$ cat src/rtl/seg7_scroll_display.sv
// Multiplexed seven-segment display with a character FIFO. Each popped nibble scrolls in at
// digit 0 and either appears at once or is drawn in one segment per animation frame.
module seg7_scroll_display #(
    parameter int NUM_DIGITS = 4,
    parameter int FIFO_DEPTH = 4,
    parameter int TICK_DIV   = 200000,
    parameter int SCAN_DIV   = 1000
) (
    input  logic                  clk,
    input  logic                  reset,
    input  logic                  char_valid,
    input  logic [3:0]            char_data,
    output logic                  char_ready,
    input  logic                  mode,
    output logic [6:0]            seg,
    output logic [NUM_DIGITS-1:0] digit_sel,
    output logic                  busy
);

    localparam int PTR_W  = $clog2(FIFO_DEPTH);
    localparam int CNT_W  = $clog2(FIFO_DEPTH + 1);
    localparam int TICK_W = $clog2(TICK_DIV);
    localparam int SCAN_W = (SCAN_DIV > 1) ? $clog2(SCAN_DIV) : 1;
    localparam int IDX_W  = $clog2(NUM_DIGITS);

    localparam logic [6:0]            MASK_FULL = 7'h7F;
    localparam logic [CNT_W-1:0]      CNT_FULL  = CNT_W'(FIFO_DEPTH);
    localparam logic [TICK_W-1:0]     TICK_LAST = TICK_W'(TICK_DIV - 1);
    localparam logic [SCAN_W-1:0]     SCAN_LAST = SCAN_W'(SCAN_DIV - 1);
    localparam logic [IDX_W-1:0]      IDX_LAST  = IDX_W'(NUM_DIGITS - 1);
    localparam logic [NUM_DIGITS-1:0] SEL_ONE   = NUM_DIGITS'(1);

    typedef enum logic {
        S_IDLE,
        S_DRAW
    } state_e;

    // ------------------------------------------------------------------
    // Character FIFO
    // ------------------------------------------------------------------
    logic [3:0]       fifo_mem [FIFO_DEPTH];
    logic [PTR_W-1:0] wr_ptr_q, wr_ptr_d;
    logic [PTR_W-1:0] rd_ptr_q, rd_ptr_d;
    logic [CNT_W-1:0] count_q, count_d;
    logic             full_q, full_d;
    logic             empty_q, empty_d;
    logic             push;
    logic             pop;

    // A pop frees a slot only on the following cycle; the registered full flag gates the push.
    assign push       = char_valid && !full_q;
    assign char_ready = !full_q;

    // NOTE: every combinational output gets a default first, so no path leaves it unassigned
    // and no latch is inferred.
    always_comb begin
        wr_ptr_d = wr_ptr_q;
        rd_ptr_d = rd_ptr_q;
        count_d  = count_q;
        if (push) begin
            wr_ptr_d = wr_ptr_q + 1'b1;
        end
        if (pop) begin
            rd_ptr_d = rd_ptr_q + 1'b1;
        end
        case ({push, pop})
            2'b10:   count_d = count_q + 1'b1;
            2'b01:   count_d = count_q - 1'b1;
            default: count_d = count_q;
        endcase
        full_d  = (count_d == CNT_FULL);
        empty_d = (count_d == '0);
    end

    // NOTE: the storage array carries no reset; the pointers and count alone define its contents.
    always_ff @(posedge clk) begin
        if (push) begin
            fifo_mem[wr_ptr_q] <= char_data;
        end
    end

    // ------------------------------------------------------------------
    // Draw-in state machine
    // ------------------------------------------------------------------
    state_e            state_q, state_d;
    logic [6:0]        mask_q, mask_d;
    logic [TICK_W-1:0] tick_q, tick_d;

    always_comb begin
        state_d = state_q;
        mask_d  = mask_q;
        tick_d  = tick_q;
        pop     = 1'b0;
        case (state_q)
            S_IDLE: begin
                if (!empty_q) begin
                    pop = 1'b1;
                    if (mode) begin
                        mask_d = MASK_FULL;
                    end else begin
                        mask_d  = 7'h00;
                        tick_d  = '0;
                        state_d = S_DRAW;
                    end
                end
            end
            S_DRAW: begin
                if (tick_q == TICK_LAST) begin
                    tick_d = '0;
                    // Adding one ripples into the lowest clear bit; OR keeps the bits below it set.
                    mask_d = mask_q | (mask_q + 7'd1);
                    if (mask_d == MASK_FULL) begin
                        state_d = S_IDLE;
                    end
                end else begin
                    tick_d = tick_q + 1'b1;
                end
            end
            default: state_d = S_IDLE;
        endcase
    end

    assign busy = (state_q == S_DRAW);

    // ------------------------------------------------------------------
    // Digit store (entry 0 is the rightmost digit)
    // ------------------------------------------------------------------
    logic [NUM_DIGITS-1:0] ent_valid_q, ent_valid_d;
    logic [3:0]            ent_nib_q [NUM_DIGITS];
    logic [3:0]            ent_nib_d [NUM_DIGITS];

    always_comb begin
        ent_valid_d = ent_valid_q;
        ent_nib_d   = ent_nib_q;
        if (pop) begin
            ent_valid_d = {ent_valid_q[NUM_DIGITS-2:0], 1'b1};
            for (int i = NUM_DIGITS - 1; i > 0; i--) begin
                ent_nib_d[i] = ent_nib_q[i-1];
            end
            ent_nib_d[0] = fifo_mem[rd_ptr_q];
        end
    end

    // ------------------------------------------------------------------
    // Digit scan
    // ------------------------------------------------------------------
    logic [SCAN_W-1:0]     scan_cnt_q, scan_cnt_d;
    logic [IDX_W-1:0]      scan_idx_q, scan_idx_d;
    logic [NUM_DIGITS-1:0] digit_sel_q, digit_sel_d;

    always_comb begin
        scan_cnt_d = scan_cnt_q + 1'b1;
        scan_idx_d = scan_idx_q;
        if (scan_cnt_q == SCAN_LAST) begin
            scan_cnt_d = '0;
            scan_idx_d = (scan_idx_q == IDX_LAST) ? '0 : scan_idx_q + 1'b1;
        end
        // Derived from the next index so the registered select stays aligned with scan_idx_q.
        digit_sel_d = SEL_ONE << scan_idx_d;
    end

    assign digit_sel = digit_sel_q;

    // ------------------------------------------------------------------
    // Segment output
    // ------------------------------------------------------------------
    function automatic logic [6:0] hex_decode(input logic [3:0] nib);
        logic [6:0] pat;
        case (nib)
            4'h0:    pat = 7'h3F;
            4'h1:    pat = 7'h06;
            4'h2:    pat = 7'h5B;
            4'h3:    pat = 7'h4F;
            4'h4:    pat = 7'h66;
            4'h5:    pat = 7'h6D;
            4'h6:    pat = 7'h7D;
            4'h7:    pat = 7'h07;
            4'h8:    pat = 7'h7F;
            4'h9:    pat = 7'h6F;
            4'hA:    pat = 7'h77;
            4'hB:    pat = 7'h7C;
            4'hC:    pat = 7'h39;
            4'hD:    pat = 7'h5E;
            4'hE:    pat = 7'h79;
            default: pat = 7'h71;
        endcase
        return pat;
    endfunction

    logic [6:0] seg_raw;

    always_comb begin
        seg_raw = ent_valid_q[scan_idx_q] ? hex_decode(ent_nib_q[scan_idx_q]) : 7'h00;
        seg     = (scan_idx_q == '0) ? (seg_raw & mask_q) : seg_raw;
    end

    // ------------------------------------------------------------------
    // State registers
    // ------------------------------------------------------------------
    // NOTE: state registers use non-blocking assignments so every flop samples pre-edge values.
    always_ff @(posedge clk) begin
        if (reset) begin
            wr_ptr_q    <= '0;
            rd_ptr_q    <= '0;
            count_q     <= '0;
            full_q      <= 1'b0;
            empty_q     <= 1'b1;
            state_q     <= S_IDLE;
            mask_q      <= MASK_FULL;
            tick_q      <= '0;
            ent_valid_q <= '0;
            for (int i = 0; i < NUM_DIGITS; i++) begin
                ent_nib_q[i] <= 4'h0;
            end
            scan_cnt_q  <= '0;
            scan_idx_q  <= '0;
            digit_sel_q <= SEL_ONE;
        end else begin
            wr_ptr_q    <= wr_ptr_d;
            rd_ptr_q    <= rd_ptr_d;
            count_q     <= count_d;
            full_q      <= full_d;
            empty_q     <= empty_d;
            state_q     <= state_d;
            mask_q      <= mask_d;
            tick_q      <= tick_d;
            ent_valid_q <= ent_valid_d;
            ent_nib_q   <= ent_nib_d;
            scan_cnt_q  <= scan_cnt_d;
            scan_idx_q  <= scan_idx_d;
            digit_sel_q <= digit_sel_d;
        end
    end

endmodule

$ cat config.mk
export PLATFORM = ihp-sg13g2
export DESIGN_NAME = seg7_scroll_display
export DESIGN_NICKNAME = d
export VERILOG_FILES = /design/src/rtl/seg7_scroll_display.sv
export SDC_FILE = /design/constraint.sdc
export NUM_CORES = 1
export LEC_CHECK = 0
export ABC_CLOCK_PERIOD_IN_PS = 1200
export BUFFER_PORTS_ARGS = -buffer_cell sg13g2_buf_1
export CELL_PAD_IN_SITES_DETAIL_PLACEMENT = 1
export CELL_PAD_IN_SITES_GLOBAL_PLACEMENT = 1
export CORE_MARGIN = 25
export CORE_UTILIZATION = 45
export CTS_CLUSTER_DIAMETER = 60
export DETAILED_ROUTE_END_ITERATION = 10
export PLACE_DENSITY_LB_ADDON = 0.1
export SYNTH_ARGS = -nofsm -noshare
export SYNTH_HDL_FRONTEND = slang
export SYNTH_SLANG_ARGS = --single-unit
$ cat constraint.sdc
create_clock -name clk -period 1.2 [get_ports clk]
set_input_delay 0.06 -clock clk [delete_from_list [all_inputs] [get_ports clk]]
set_output_delay 0.06 -clock clk [all_outputs]
set_load 0.02 [all_outputs]
After elaboration in Yosys (flattened, before gate mapping)
Memories as Yosys holds them, arrays and structs flattened. A register that Yosys moved wholly into a read port is not among the register bits.
Index checks and enable logic that the tools add are counted.
{"block": "totals", "reg_bits": 67, "ramBits": 16, "n_memories": 2, "in_bits": 8, "romBits": 112}
{"memory": "(no name shown)", "depth": 16, "width": 7, "read_ports": 1, "rd_clocked_by_memory_dff": 0, "wr": 0, "line_no": "169", "source": "case (nib)"}
{"memory": "fifo_mem", "depth": 4, "width": 4, "read_ports": 1, "rd_clocked_by_memory_dff": 1, "wr": 1, "line_no": "41", "source": "logic [3:0] fifo_mem [FIFO_DEPTH];"}
{"block": "op_classes", "n_addsub": 8, "n_bitwise": 4, "n_eq_ne": 10, "muxes": 27, "shifts": 1, "magnitude_cmp": 2, "reduce_logical": 7}
{"op": "18-bit 2-to-1 mux", "count": 3}
{"op": "18-bit case mux with 2 select lines", "count": 1}
{"op": "7-bit 2-to-1 mux", "count": 5}
{"op": "18-bit by 1-bit adder with 18-bit output, second input constant", "count": 1}
{"op": "18-bit equality test, second input constant", "count": 1}
{"op": "7-bit case mux with 2 select lines", "count": 1}
{"op": "10-bit by 1-bit adder with 10-bit output, second input constant", "count": 1}
{"op": "10-bit equality test, second input constant", "count": 1}
{"op": "1-bit 2-to-1 mux", "count": 9}
{"op": "4-bit binary-select mux with 2-bit select", "count": 1}
{"op": "4-bit 2-to-1 mux", "count": 2}
{"op": "7-bit by 1-bit adder with 7-bit output, second input constant", "count": 1}
{"op": "7-bit AND", "count": 1}
{"op": "7-bit equality test, second input constant", "count": 1}
{"op": "7-bit OR", "count": 1}
{"op": "2-bit by 1-bit adder with 2-bit output, second input constant", "count": 3}
{"op": "3-bit case mux with 2 select lines", "count": 1}
{"op": "2-bit equality test, second input constant", "count": 2}
{"op": "2-bit 2-to-1 mux", "count": 2}
{"op": "2-bit inequality test, second input constant", "count": 2}
{"op": "2-bit AND reduction", "count": 2}
{"op": "1-bit by 2-bit << shifter with 4-bit output, first input constant", "count": 1}
{"op": "3-bit by 1-bit adder with 3-bit output, second input constant", "count": 1}
{"op": "3-bit equality test, second input constant", "count": 1}
{"op": "other kinds (14)", "count": 14}

Depth between registers and ports, before layout
Gate-level depths: netlist (run 1).
An unclocked memory read counts as a cell.
{"block": "logic_depth", "depth_word": 8, "depth_mapped": 9, "mapped_depth_nobuf": 5}

Worst setup path before layout (run 1)
No wires, ideal clock.
{"block": "synth_path", "kind": "reg2out", "startpoint": "register scan_idx_q[0]", "endpoint": "output port seg[0]", "path_buffers": 2, "required_time_ns": 1.140, "stages_incl_launch_ff": 7, "setup_slack_ns": -0.060, "arrival_ns": 1.200, "path_cell_list": "dfrbpq_1 > buf_2 > mux4_1 > buf_2 > inv_1 > nor3_1 > nor4_1"}
{"block": "synth_via", "elab_chain_cells": 8, "word_cells_on_any_way": 11, "cone_classes": "7 x mux; 2 x bitwise; 1 x reduce/logical; 1 x memory"}
{"item": "start, declared", "line_no": "148", "source": "logic [IDX_W-1:0] scan_idx_q, scan_idx_d;"}
{"item": "start signal, assigned", "line_no": "230", "source": "scan_idx_q <= scan_idx_d;"}
{"item": "2-bit inverter with 3-bit output (implied by the code)", "line_no": "193", "source": "seg_raw = ent_valid_q[scan_idx_q] ? hex_decode(ent_nib_q[scan_idx_q]) : 7'h00;"}
{"item": "4-bit binary-select mux with 2-bit select", "line_no": "193"}
{"item": "4-bit 2-to-1 mux (implied by the code) (2 in series)", "line_no": "193"}
{"item": "memory 16 x 7 bit"}
{"item": "7-bit 2-to-1 mux", "line_no": "193"}
{"item": "7-bit AND", "line_no": "194", "source": "seg = (scan_idx_q == '0) ? (seg_raw & mask_q) : seg_raw;"}
{"item": "7-bit 2-to-1 mux (*)", "line_no": "194"}
{"item": "end, declared", "line_no": "15", "source": "output logic [6:0] seg,"}
Mark *: on every way between the ends. The rest lies on a longest branch, timed or not. The select of a mux whose other input is x is not followed.

Final worst setup path (run 1)
{"block": "layout_path", "startpoint": "register scan_idx_q[0]", "endpoint": "output port seg[5]"}
The elaborated chain is that of the path after synthesis.

==> flow_metrics.tcl, run 1 <==
set metrics [dict create \
    status "finished, violations left" \
    violations "max-fanout violations, negative setup slack" \
    maxCapViolCount 0 \
    routabilityCongestion 0.473 \
    whs_ns 0.0871 \
    die-area_mm2 0.0352 \
    place_ws_ns -0.0548 \
    crit_end "seg[5]" \
    power_switching_uw 2070 \
    syn_area_per_cell_um2 17.0 \
    drt_iter0_markers 193 \
    cts_max_path_buffers 2 \
    synth_cells 501 \
    tritoncts "done" \
    tightest_slew_ns 0.259 \
    postRouteAntennaNets 0 \
    mostFrequentLayoutCells "tiehi (87), buf_1 (81), dfrbpq_1 (74)" \
    diodes 0 \
    drv_fanout 1 \
    coreArea_mm2 0.0181 \
    p_per_area_mw_per_mm2 828 \
    cts_max_level 4 \
    area_growth_pct 21.6 \
    comb_power_share 0.220 \
    syn_area_mm2 0.00851 \
    cp-startpoint "scan_idx_q[0]" \
    placed_cell_area_mm2 0.00948 \
    routed_via_density 5.77 \
    grt_max_degree 17 \
    peakVddDrop_uv 20300 \
    synth_area_leaders "dfrbpq_1 (50%), nand2_1 (5.4%), a21oi_1 (4.7%)" \
    final-hold-violation-count 0 \
    p_int_uw 6490 \
    wl_per_cell_um 24.2 \
    crit_fanout 6 \
    relSlewSlack 0.897 \
    num_rows 35 \
    drc 0 \
    finalSetupViolCount 7 \
    finalCoreUtilization 0.572 \
    setup_ws_ns -0.297 \
    grt_pass1_wl_um 26600 \
    worstHoldPathType "in2reg" \
    timing.final.crit_period_ns 1.50 \
    timing.rr.end "mask_q[6]" \
    design_area_mm2 0.0103 \
    place_hpwl_um 12300 \
    root_buffer "buf_4" \
    critPathLaunchType "register" \
    rsz0062_at_grt "yes" \
    ios 21 \
    multi_input_area_mm2 0.00386 \
    slew_violations 0 \
    drt_wl_total_um 16600 \
    synth-seq-cells 87 \
    arrival_ns 1.44 \
    vias 3954 \
    io_buffers 20 \
    grt.overflow.total 0 \
    synth_top_cell_by_area "dfrbpq_1" \
    worstSetupPathType "reg2out" \
    clock-sinks 87 \
    max_freq_mhz 668 \
    final_common_cell "tiehi" \
    synth_cell_types 36 \
    required_ns 1.14 \
    clk_pin_slew_ns 0.03 \
    grtUsageTotal 0.0634 \
    firstDrtPassIters 5 \
    swShare 0.242 \
    skew_ns 0.00390 \
    yosysWarnings 1 \
    drive_gt1_frac 0.121 \
    die_h_um 188 \
    numCtsBuffers 17 \
    ys_seq_area_frac 0.501 \
    layout.nets 686 \
    endpoint_kind "output pin" \
    p_leak_uw 0.466 \
    chipWidth_um 188 \
    clk_latency_ns 0.34 \
    r2r_start "tick_q[8]" \
    n_tap_cell 0 \
    fill_cells 1214 \
    grt_pass1_vias 4264 \
    yosysTopAreaCellShare 0.501 \
    r2r.worst_path.cells 7 \
    seqCellArea_mm2 0.00429 \
    antenna_found_initial 0 \
    period_share 1.25 \
    start_util 0.470 \
    reg2reg_slack_ns 0 \
    p_clk_frac 0.211 \
    pwr-share-seq 0.569 \
]
-- state kept, by name, summed over array words and instances (netlist names) --
| name | count |
|---|---|
| tick_q | 18 |
| ent_nib_q | 16 |
| fifo_mem | 16 |
| scan_cnt_q | 10 |
| mask_q | 7 |
| digit_sel | 4 |
| ent_valid_q | 4 |
| count_q | 3 |
| rd_ptr_q | 2 |
| scan_idx_q | 2 |
| wr_ptr_q | 2 |
| busy | 1 |
| empty_q | 1 |
| full_q | 1 |
-- cell usage after synthesis --
| cell | count |
|---|---|
| or3_1 | 3 |
| or4_1 | 1 |
| nor2_2 | 1 |
| nor4_1 | 2 |
| buf_1 | 25 |
| buf_8 | 2 |
| and3_1 | 9 |
| buf_4 | 2 |
| mux2_2 | 1 |
| a21o_1 | 12 |
| a221oi_1 | 8 |
| xnor2_1 | 7 |
| buf_2 | 15 |
| nand3b_1 | 4 |
| a21oi_1 | 44 |
| a22oi_1 | 5 |
| and4_1 | 5 |
| inv_1 | 14 |
| nand4_1 | 11 |
| or3_2 | 1 |
| nor3_1 | 20 |
| or2_1 | 8 |
| nor2_1 | 49 |
| and2_1 | 6 |
| or2_2 | 1 |
| nand2b_1 | 10 |
| tiehi | 1 |
| xor2_1 | 10 |
| nand2_1 | 63 |
| nand3_1 | 11 |
| mux4_1 | 9 |
| dfrbpq_1 | 87 |
| o21ai_1 | 31 |
| mux2_1 | 16 |
| nor4_2 | 2 |
| nor2b_1 | 5 |
-- power groups by stage --
stage | logic, uW | clock network (uW) | registers [uW]
finish | 1890 | 1810 | 4870
global route | 2090 | 1980 | 4920
CTS | 1850 | 1860 | 4870
detailed placement | 1730 | 0 | 4910
global placement | 1670 | 0 | 4880
floorplan | 1390 | 0 | 4740
-- layout make-up --
cell class | count | area share
flip-flops and latches | 87 | 0.414
inverters | 14 | 0.00754
clock buffers | 17 | 0.0379
multi-input cells | 355 | 0.373
clock inverters | 9 | 0.00473
tie cells | 87 | 0.0610
repair buffers | 116 | 0.102
-- metal layers --
layer	GRT usage	routed length, um	part of all wire	vias to the layer above
Metal5	0	0	0	-
Metal4	0	285	0.017	0
Metal3	0.100	7080	0.43	66
Metal2	0.160	9220	0.56	1794
Metal1	-	-	-	2094
-- what timing repair did --
item,CTS,global route
endpoints found under the hold margin,18,0
hold buffers,5,0
setup endpoints to repair,8,32
pin swaps,2,19
setup buffers,6,15
gates resized for setup,22,29
-- metrics by stage --
step,TNS [ns],cells,power [uW]
2_1_floorplan,0,587,6130
3_3_place_gp,0,633,6550
3_5_place_dp,-0.171,633,6640
4_1_cts,-1.91,670,8580
5_1_grt,-3.03,685,8990
6_report,-1.89,685,8570
-- worst min path at each step --
stage	startpoint	to	slack, ns	cells past startpoint
final	mode	busy	0.09	4
after global routing	mode	busy	0.10	4
after CTS	mode	busy	0.07	4
after detailed placement	ent_nib_q[0]	ent_nib_q[0]	0.29	2
after global placement	ent_nib_q[1]	ent_nib_q[1]	0.29	2
after floorplan	char_data[0]	fifo_mem[0][0]	0.19	1
-- logic make-up after synthesis --
family	count (synthesis)	share of synthesized area
and+or+nand+nor	212	0.220
AOI/OAI and AO/OA	100	0.118
DFF	87	0.501
buffers and inverters	58	0.0552
muxes	26	0.0767
xor gates and xnor gates	17	0.0290
other	1	0.000853
-- critical path, stage by stage (launching register included) --
cell      delay, ns
dfrbpq_2       0.23
buf_8          0.10
mux4_1         0.28
buf_2          0.14
a21oi_1        0.09
nor2_1         0.05
nor3_1         0.09
buf_2          0.13
No activity file was read; power rests on OpenSTA's default activity.
==> inputs of run 2 (changes only) <==
- ABC_CLOCK_PERIOD_IN_PS: 1200 -> 1800
- clock period: 1.2 -> 1.8 ns (I/O delays scaled with it)
==> flow_metrics.tcl, run 2 (synthesis gave the netlist of run 1 again) <==
set metrics [dict create \
    status "finished, violations left" \
    violations "max-fanout violations" \
    root_buffer "buf_4" \
    timing.final.crit_period_ns 1.63 \
    gr-usage-metal4 0 \
    cts_max_level 4 \
    crit_fanout 8 \
    top_regs "tick_q x18, ent_nib_q x16, fifo_mem x16" \
    r2r_start "tick_q[2]" \
    postCtsSetupBuffers 0 \
    hold_path_depth 4 \
    metal2_length_um 7710 \
    worstSetupPathType "reg2out" \
    relSlewSlack 0.833 \
    maxCapViolCount 0 \
    grt.overflow.total 0 \
    routabilityCongestion 0.469 \
    fin_setup_tns_ns 0 \
    place_hpwl_um 11100 \
    period_share 0.908 \
    mostFrequentLayoutCells "tiehi (87), dfrbpq_1 (85), nand2_1 (63)" \
    final_common_cell "tiehi" \
    start_util 0.470 \
    skew_ns 0.0107 \
    drt_wl_total_um 14500 \
    tightest_slew_ns 0.418 \
    clk_pin_slew_ns 0.04 \
    grt_pass1_vias 3889 \
    wl_per_cell_um 23.4 \
    metal3_length_um 6710 \
    chipWidth_um 188 \
    tritoncts "done" \
    rsz0062_at_grt "no" \
    whs_ns 0.0946 \
    max_freq_mhz 612 \
    endpoint_kind "output pin" \
    numCtsBuffers 17 \
    coreArea_mm2 0.0181 \
    required_ns 1.71 \
    use_metal3 0.0930 \
    metal4_length_um 117 \
    vias 3642 \
    area_growth_pct 13.1 \
    finalSetupViolCount 0 \
    worstHoldPathType "in2reg" \
    drive_gt1_frac 0.0466 \
    arrival_ns 1.54 \
    die-area_mm2 0.0352 \
    firstDrtPassIters 5 \
    setup_ws_ns 0.166 \
    grt.busiest_layer "Metal2" \
    drc 0 \
    cts_max_path_buffers 2 \
    peakVddDrop_uv 8520 \
    use_metal2 0.135 \
    io_buffers 20 \
    final-hold-violation-count 0 \
    drv_fanout 1 \
    finalCoreUtilization 0.532 \
    clock-sinks 87 \
    largest-register "tick_q" \
    place_ws_ns 0.403 \
    p_per_area_mw_per_mm2 574 \
    num_rows 35 \
    cp-startpoint "scan_idx_q[0]" \
    p_leak_uw 0.510 \
    critPathLaunchType "register" \
    die_h_um 188 \
    grt_max_degree 17 \
    n_tap_cell 0 \
    r2r.worst_path.cells 5 \
    postRouteAntennaNets 0 \
    slew_violations 0 \
    grtUsageTotal 0.0560 \
    clk_latency_ns 0.34 \
    antenna_found_initial 0 \
    layout.nets 623 \
    grt_pass1_wl_um 23700 \
    routed_via_density 5.86 \
    drt_iter0_markers 131 \
    largest_register_ffs 18 \
    diodes 0 \
    hp-start "char_valid" \
    ios 21 \
]
run 2: per-stage QoR:
stage | power [uW] | instances | cell area [um^2]
3_3_place_gp | 4310 | 591 | 9090
2_1_floorplan | 4080 | 587 | 9140
4_1_cts | 5580 | 621 | 9600
3_5_place_dp | 4360 | 591 | 9090
5_1_grt | 5800 | 622 | 9630
6_report | 5530 | 622 | 9630
run 2: path summary, 6_finish.rpt:
| kind | to | slack (ns) |
|---|---|---|
| hold / removal | wr_ptr_q[0] | 0.09 |
| hold reg to reg | scan_cnt_q[0] | 0.30 |
| setup / recovery | seg[0] | 0.17 |
| setup reg to reg | tick_q[11] | 0.39 |
run 2: layer usage:
layer,vias up,part of all wire
Metal5,-,0
Metal4,0,0.0081
Metal3,25,0.46
Metal2,1658,0.53
Metal1,1959,-
run 2: critical path: stages, from the launching register on:
cell      delay, ns
dfrbpq_2       0.25
mux4_1         0.26
buf_1          0.14
nor2b_2        0.13
nor2_1         0.07
nor3_1         0.05
nor4_1         0.16
buf_2          0.14
run 2: what timing repair did:
item	in CTS	in global routing
setup endpoints to repair	0	5
endpoints found under the hold margin	16	1
gates resized for setup	0	5
hold buffers	4	1
run 2: final cells by class:
class                           instances  area, um^2
Multi-Input combinational cell        355        3780
Tie cell                               87         631
Inverter                               14        76.2
Fill cell                            1236        8470
Clock buffer                           17         392
Clock inverter                          9        49.0
Timing Repair Buffer                   53         435
Sequential cell                        87        4270
run 2: report_power, final:
part / switching (uW) / total, uW / internal, uW
combinational: 590 / 1090 / 505
clock: 510 / 1200 / 685
sequential: 191 / 3240 / 3050
==> inputs of run 3 (changes only) <==
- ABC_AREA: not set -> 1
- PLACE_DENSITY_LB_ADDON: 0.1 -> 0.08
==> flow_metrics.tcl, run 3 <==
set metrics [dict create \
    wl_per_cell_um 20.8 \
    grt.overflow.total 0 \
    n_tap_cell 0 \
    die-area_mm2 0.0335 \
    timing.final.crit_period_ns 1.67 \
    drt_wl_total_um 14200 \
    drc 0 \
    finalSetupViolCount 0 \
    grt_max_degree 17 \
    critPathLaunchType "register" \
    antenna_found_initial 0 \
    final_common_cell "tiehi" \
    area_growth_pct 18.5 \
    vias 3773 \
    fin_cells 683 \
    violations "max-fanout violations" \
    synth_cells 526 \
    reg2reg_slack_ns 0.18 \
    synth_cell_types 32 \
    synthMostInstantiatedCell "dfrbpq_1" \
    numCtsBuffers 17 \
    required_ns 1.71 \
    max_freq_mhz 600 \
    max_stage_delay_ns 0.21 \
    coreArea_mm2 0.0170 \
    clk_pin_slew_ns 0.04 \
    status "finished, violations left" \
    drv_fanout 1 \
    grt_pass1_wl_um 23700 \
    top_regs "tick_q x18, ent_nib_q x16, fifo_mem x16" \
    period_share 0.926 \
    synth-seq-cells 87 \
    synth_flop_cell "dfrbpq_1" \
    tritoncts "done" \
    syn_area_per_cell_um2 15.1 \
    ys_seq_area_frac 0.536 \
    grt_pass1_vias 4013 \
    arrival_ns 1.58 \
    cts_max_level 4 \
    cts_max_path_buffers 2 \
    fin_total_pwr_uw 5910 \
    slew_violations 0 \
    ios 21 \
    mostFrequentLayoutCells "tiehi (87), dfrbpq_1 (85), inv_1 (83)" \
    worstSetupPathType "reg2out" \
    p_leak_uw 0.442 \
    num_rows 34 \
    crit_fanout 8 \
    cp_slowest_cell "dfrbpq_2" \
    drive_gt1_frac 0.0805 \
    worstHoldPathType "in2reg" \
    peakVddDrop_uv 6890 \
    maxCapViolCount 0 \
    start_util 0.467 \
    skew_ns 0.00543 \
    routed_via_density 5.52 \
    io_buffers 20 \
    die_h_um 183 \
    routabilityCongestion 0.495 \
    postRouteAntennaNets 0 \
    whs_ns 0.0875 \
    fin_setup_tns_ns 0 \
    drt_iter0_markers 134 \
    largest_register_ffs 18 \
    p_per_area_mw_per_mm2 627 \
    place_hpwl_um 10800 \
    endpoint_kind "output pin" \
    syn_area_mm2 0.00795 \
    diodes 0 \
    tightest_slew_ns 0.278 \
    place_inst 643 \
    layout.nets 684 \
    crit_chain "inv_1 > buf_2 > o21ai_1 > a21oi_1 > nor2b_2 > buf_1 > nor2_2 > nor2_2 > nand2_2 > a221oi_1 > buf_2" \
    rsz0062_at_grt "yes" \
    final-hold-violation-count 0 \
    clock-sinks 87 \
    yosysTopAreaCellShare 0.536 \
    chipWidth_um 183 \
    clk_latency_ns 0.34 \
    root_buffer "buf_4" \
    grtUsageTotal 0.0597 \
    synth_common_cells "dfrbpq_1 (87), inv_1 (74), a21oi_1 (68), nor2_1 (60), nand2_1 (58)" \
    firstDrtPassIters 4 \
    yosysWarnings 1 \
    largest-register "tick_q" \
    relSlewSlack 0.889 \
    synth_top_cell_by_area "dfrbpq_1" \
    synth_area_leaders "dfrbpq_1 (54%), a21oi_1 (7.8%), o21ai_1 (5.7%)" \
]
run 3: changes by cell type in the layout (fill, tap and decap cells not counted), sizes merged, moves of 9 or more:
cell | before | now
xor2 | 10 | 0
and3 | 9 | 0
buf | 65 | 76
inv | 23 | 84
mux4 | 9 | 0
a22oi | 5 | 19
a21o | 12 | 3
a21oi | 44 | 70
o21ai | 31 | 50
mux2 | 17 | 4
nor2 | 50 | 61
run 3: timing repair:
item	CTS	global route
setup endpoints to repair	7	8
gates resized for setup	10	12
setup buffers	4	6
hold buffers	4	0
endpoints found under the hold margin	12	0
pin swaps	0	3
run 3: worst paths after layout:
check,start,endpoint,cells after the start
max,scan_idx_q[0],seg[3],11
min,char_valid,wr_ptr_q[0],5
max reg2reg,tick_q[0],mask_q[3],12
min reg2reg,scan_cnt_q[0],scan_cnt_q[0],1
run 3: where the power goes:
| part | switching [uW] | internal, uW | total (uW) |
|---|---|---|---|
| Sequential | 188 | 3240 | 3420 |
| Clock | 510 | 685 | 1200 |
| Combinational | 808 | 481 | 1290 |
run 3: per-stage QoR:
stage / instance area, um^2 / utilization / setup WS (ns)
after floorplan: 8580 / - / 0.409
after global placement: 8770 / 0.515 / 0.240
after detailed placement: 8770 / 0.515 / 0.170
after CTS: 9340 / 0.548 / 0.0246
after global routing: 9430 / 0.554 / -0.0112
final: 9430 / 0.554 / 0.134
run 3: area by class of cell:
type	instances	area (um^2)
fill	1209	7600
timing repair buffer	63	517
clock buffer	17	392
clock inverter	9	49.0
tie	87	631
multi-input combinational	345	3160
sequential	87	4270
inverter	75	410
run 3: per-layer routing:
metal	track usage	routed length (um)	vias up
Metal5	0	0	-
Metal4	0	173	0
Metal3	0.0931	6090	42
Metal2	0.152	7950	1692
Metal1	-	-	2039
run 3: logic make-up (layout without fill, tap and decap cells):
kind of cell           after synthesis  in the layout  share of synthesized area
AO/OA/AOI/OAI                      146            146                      0.176
multiplexers                         4              4                    0.00912
AND/OR/NAND/NOR                    192            192                      0.200
other                                1             87                   0.000912
XOR/XNOR                             3              3                    0.00547
flip-flops                          87             87                      0.536
buffers and inverters               93            164                     0.0725
run 3: worst max-delay path, delay by kind of cell (launching register included):
| family | cells | cell delay [ns] |
|---|---|---|
| DFF | 1 | 0.21 |
| AOI/OAI and AO/OA | 3 | 0.31 |
| buffers and inverters | 4 | 0.41 |
| and+or+nand+nor | 4 | 0.33 |
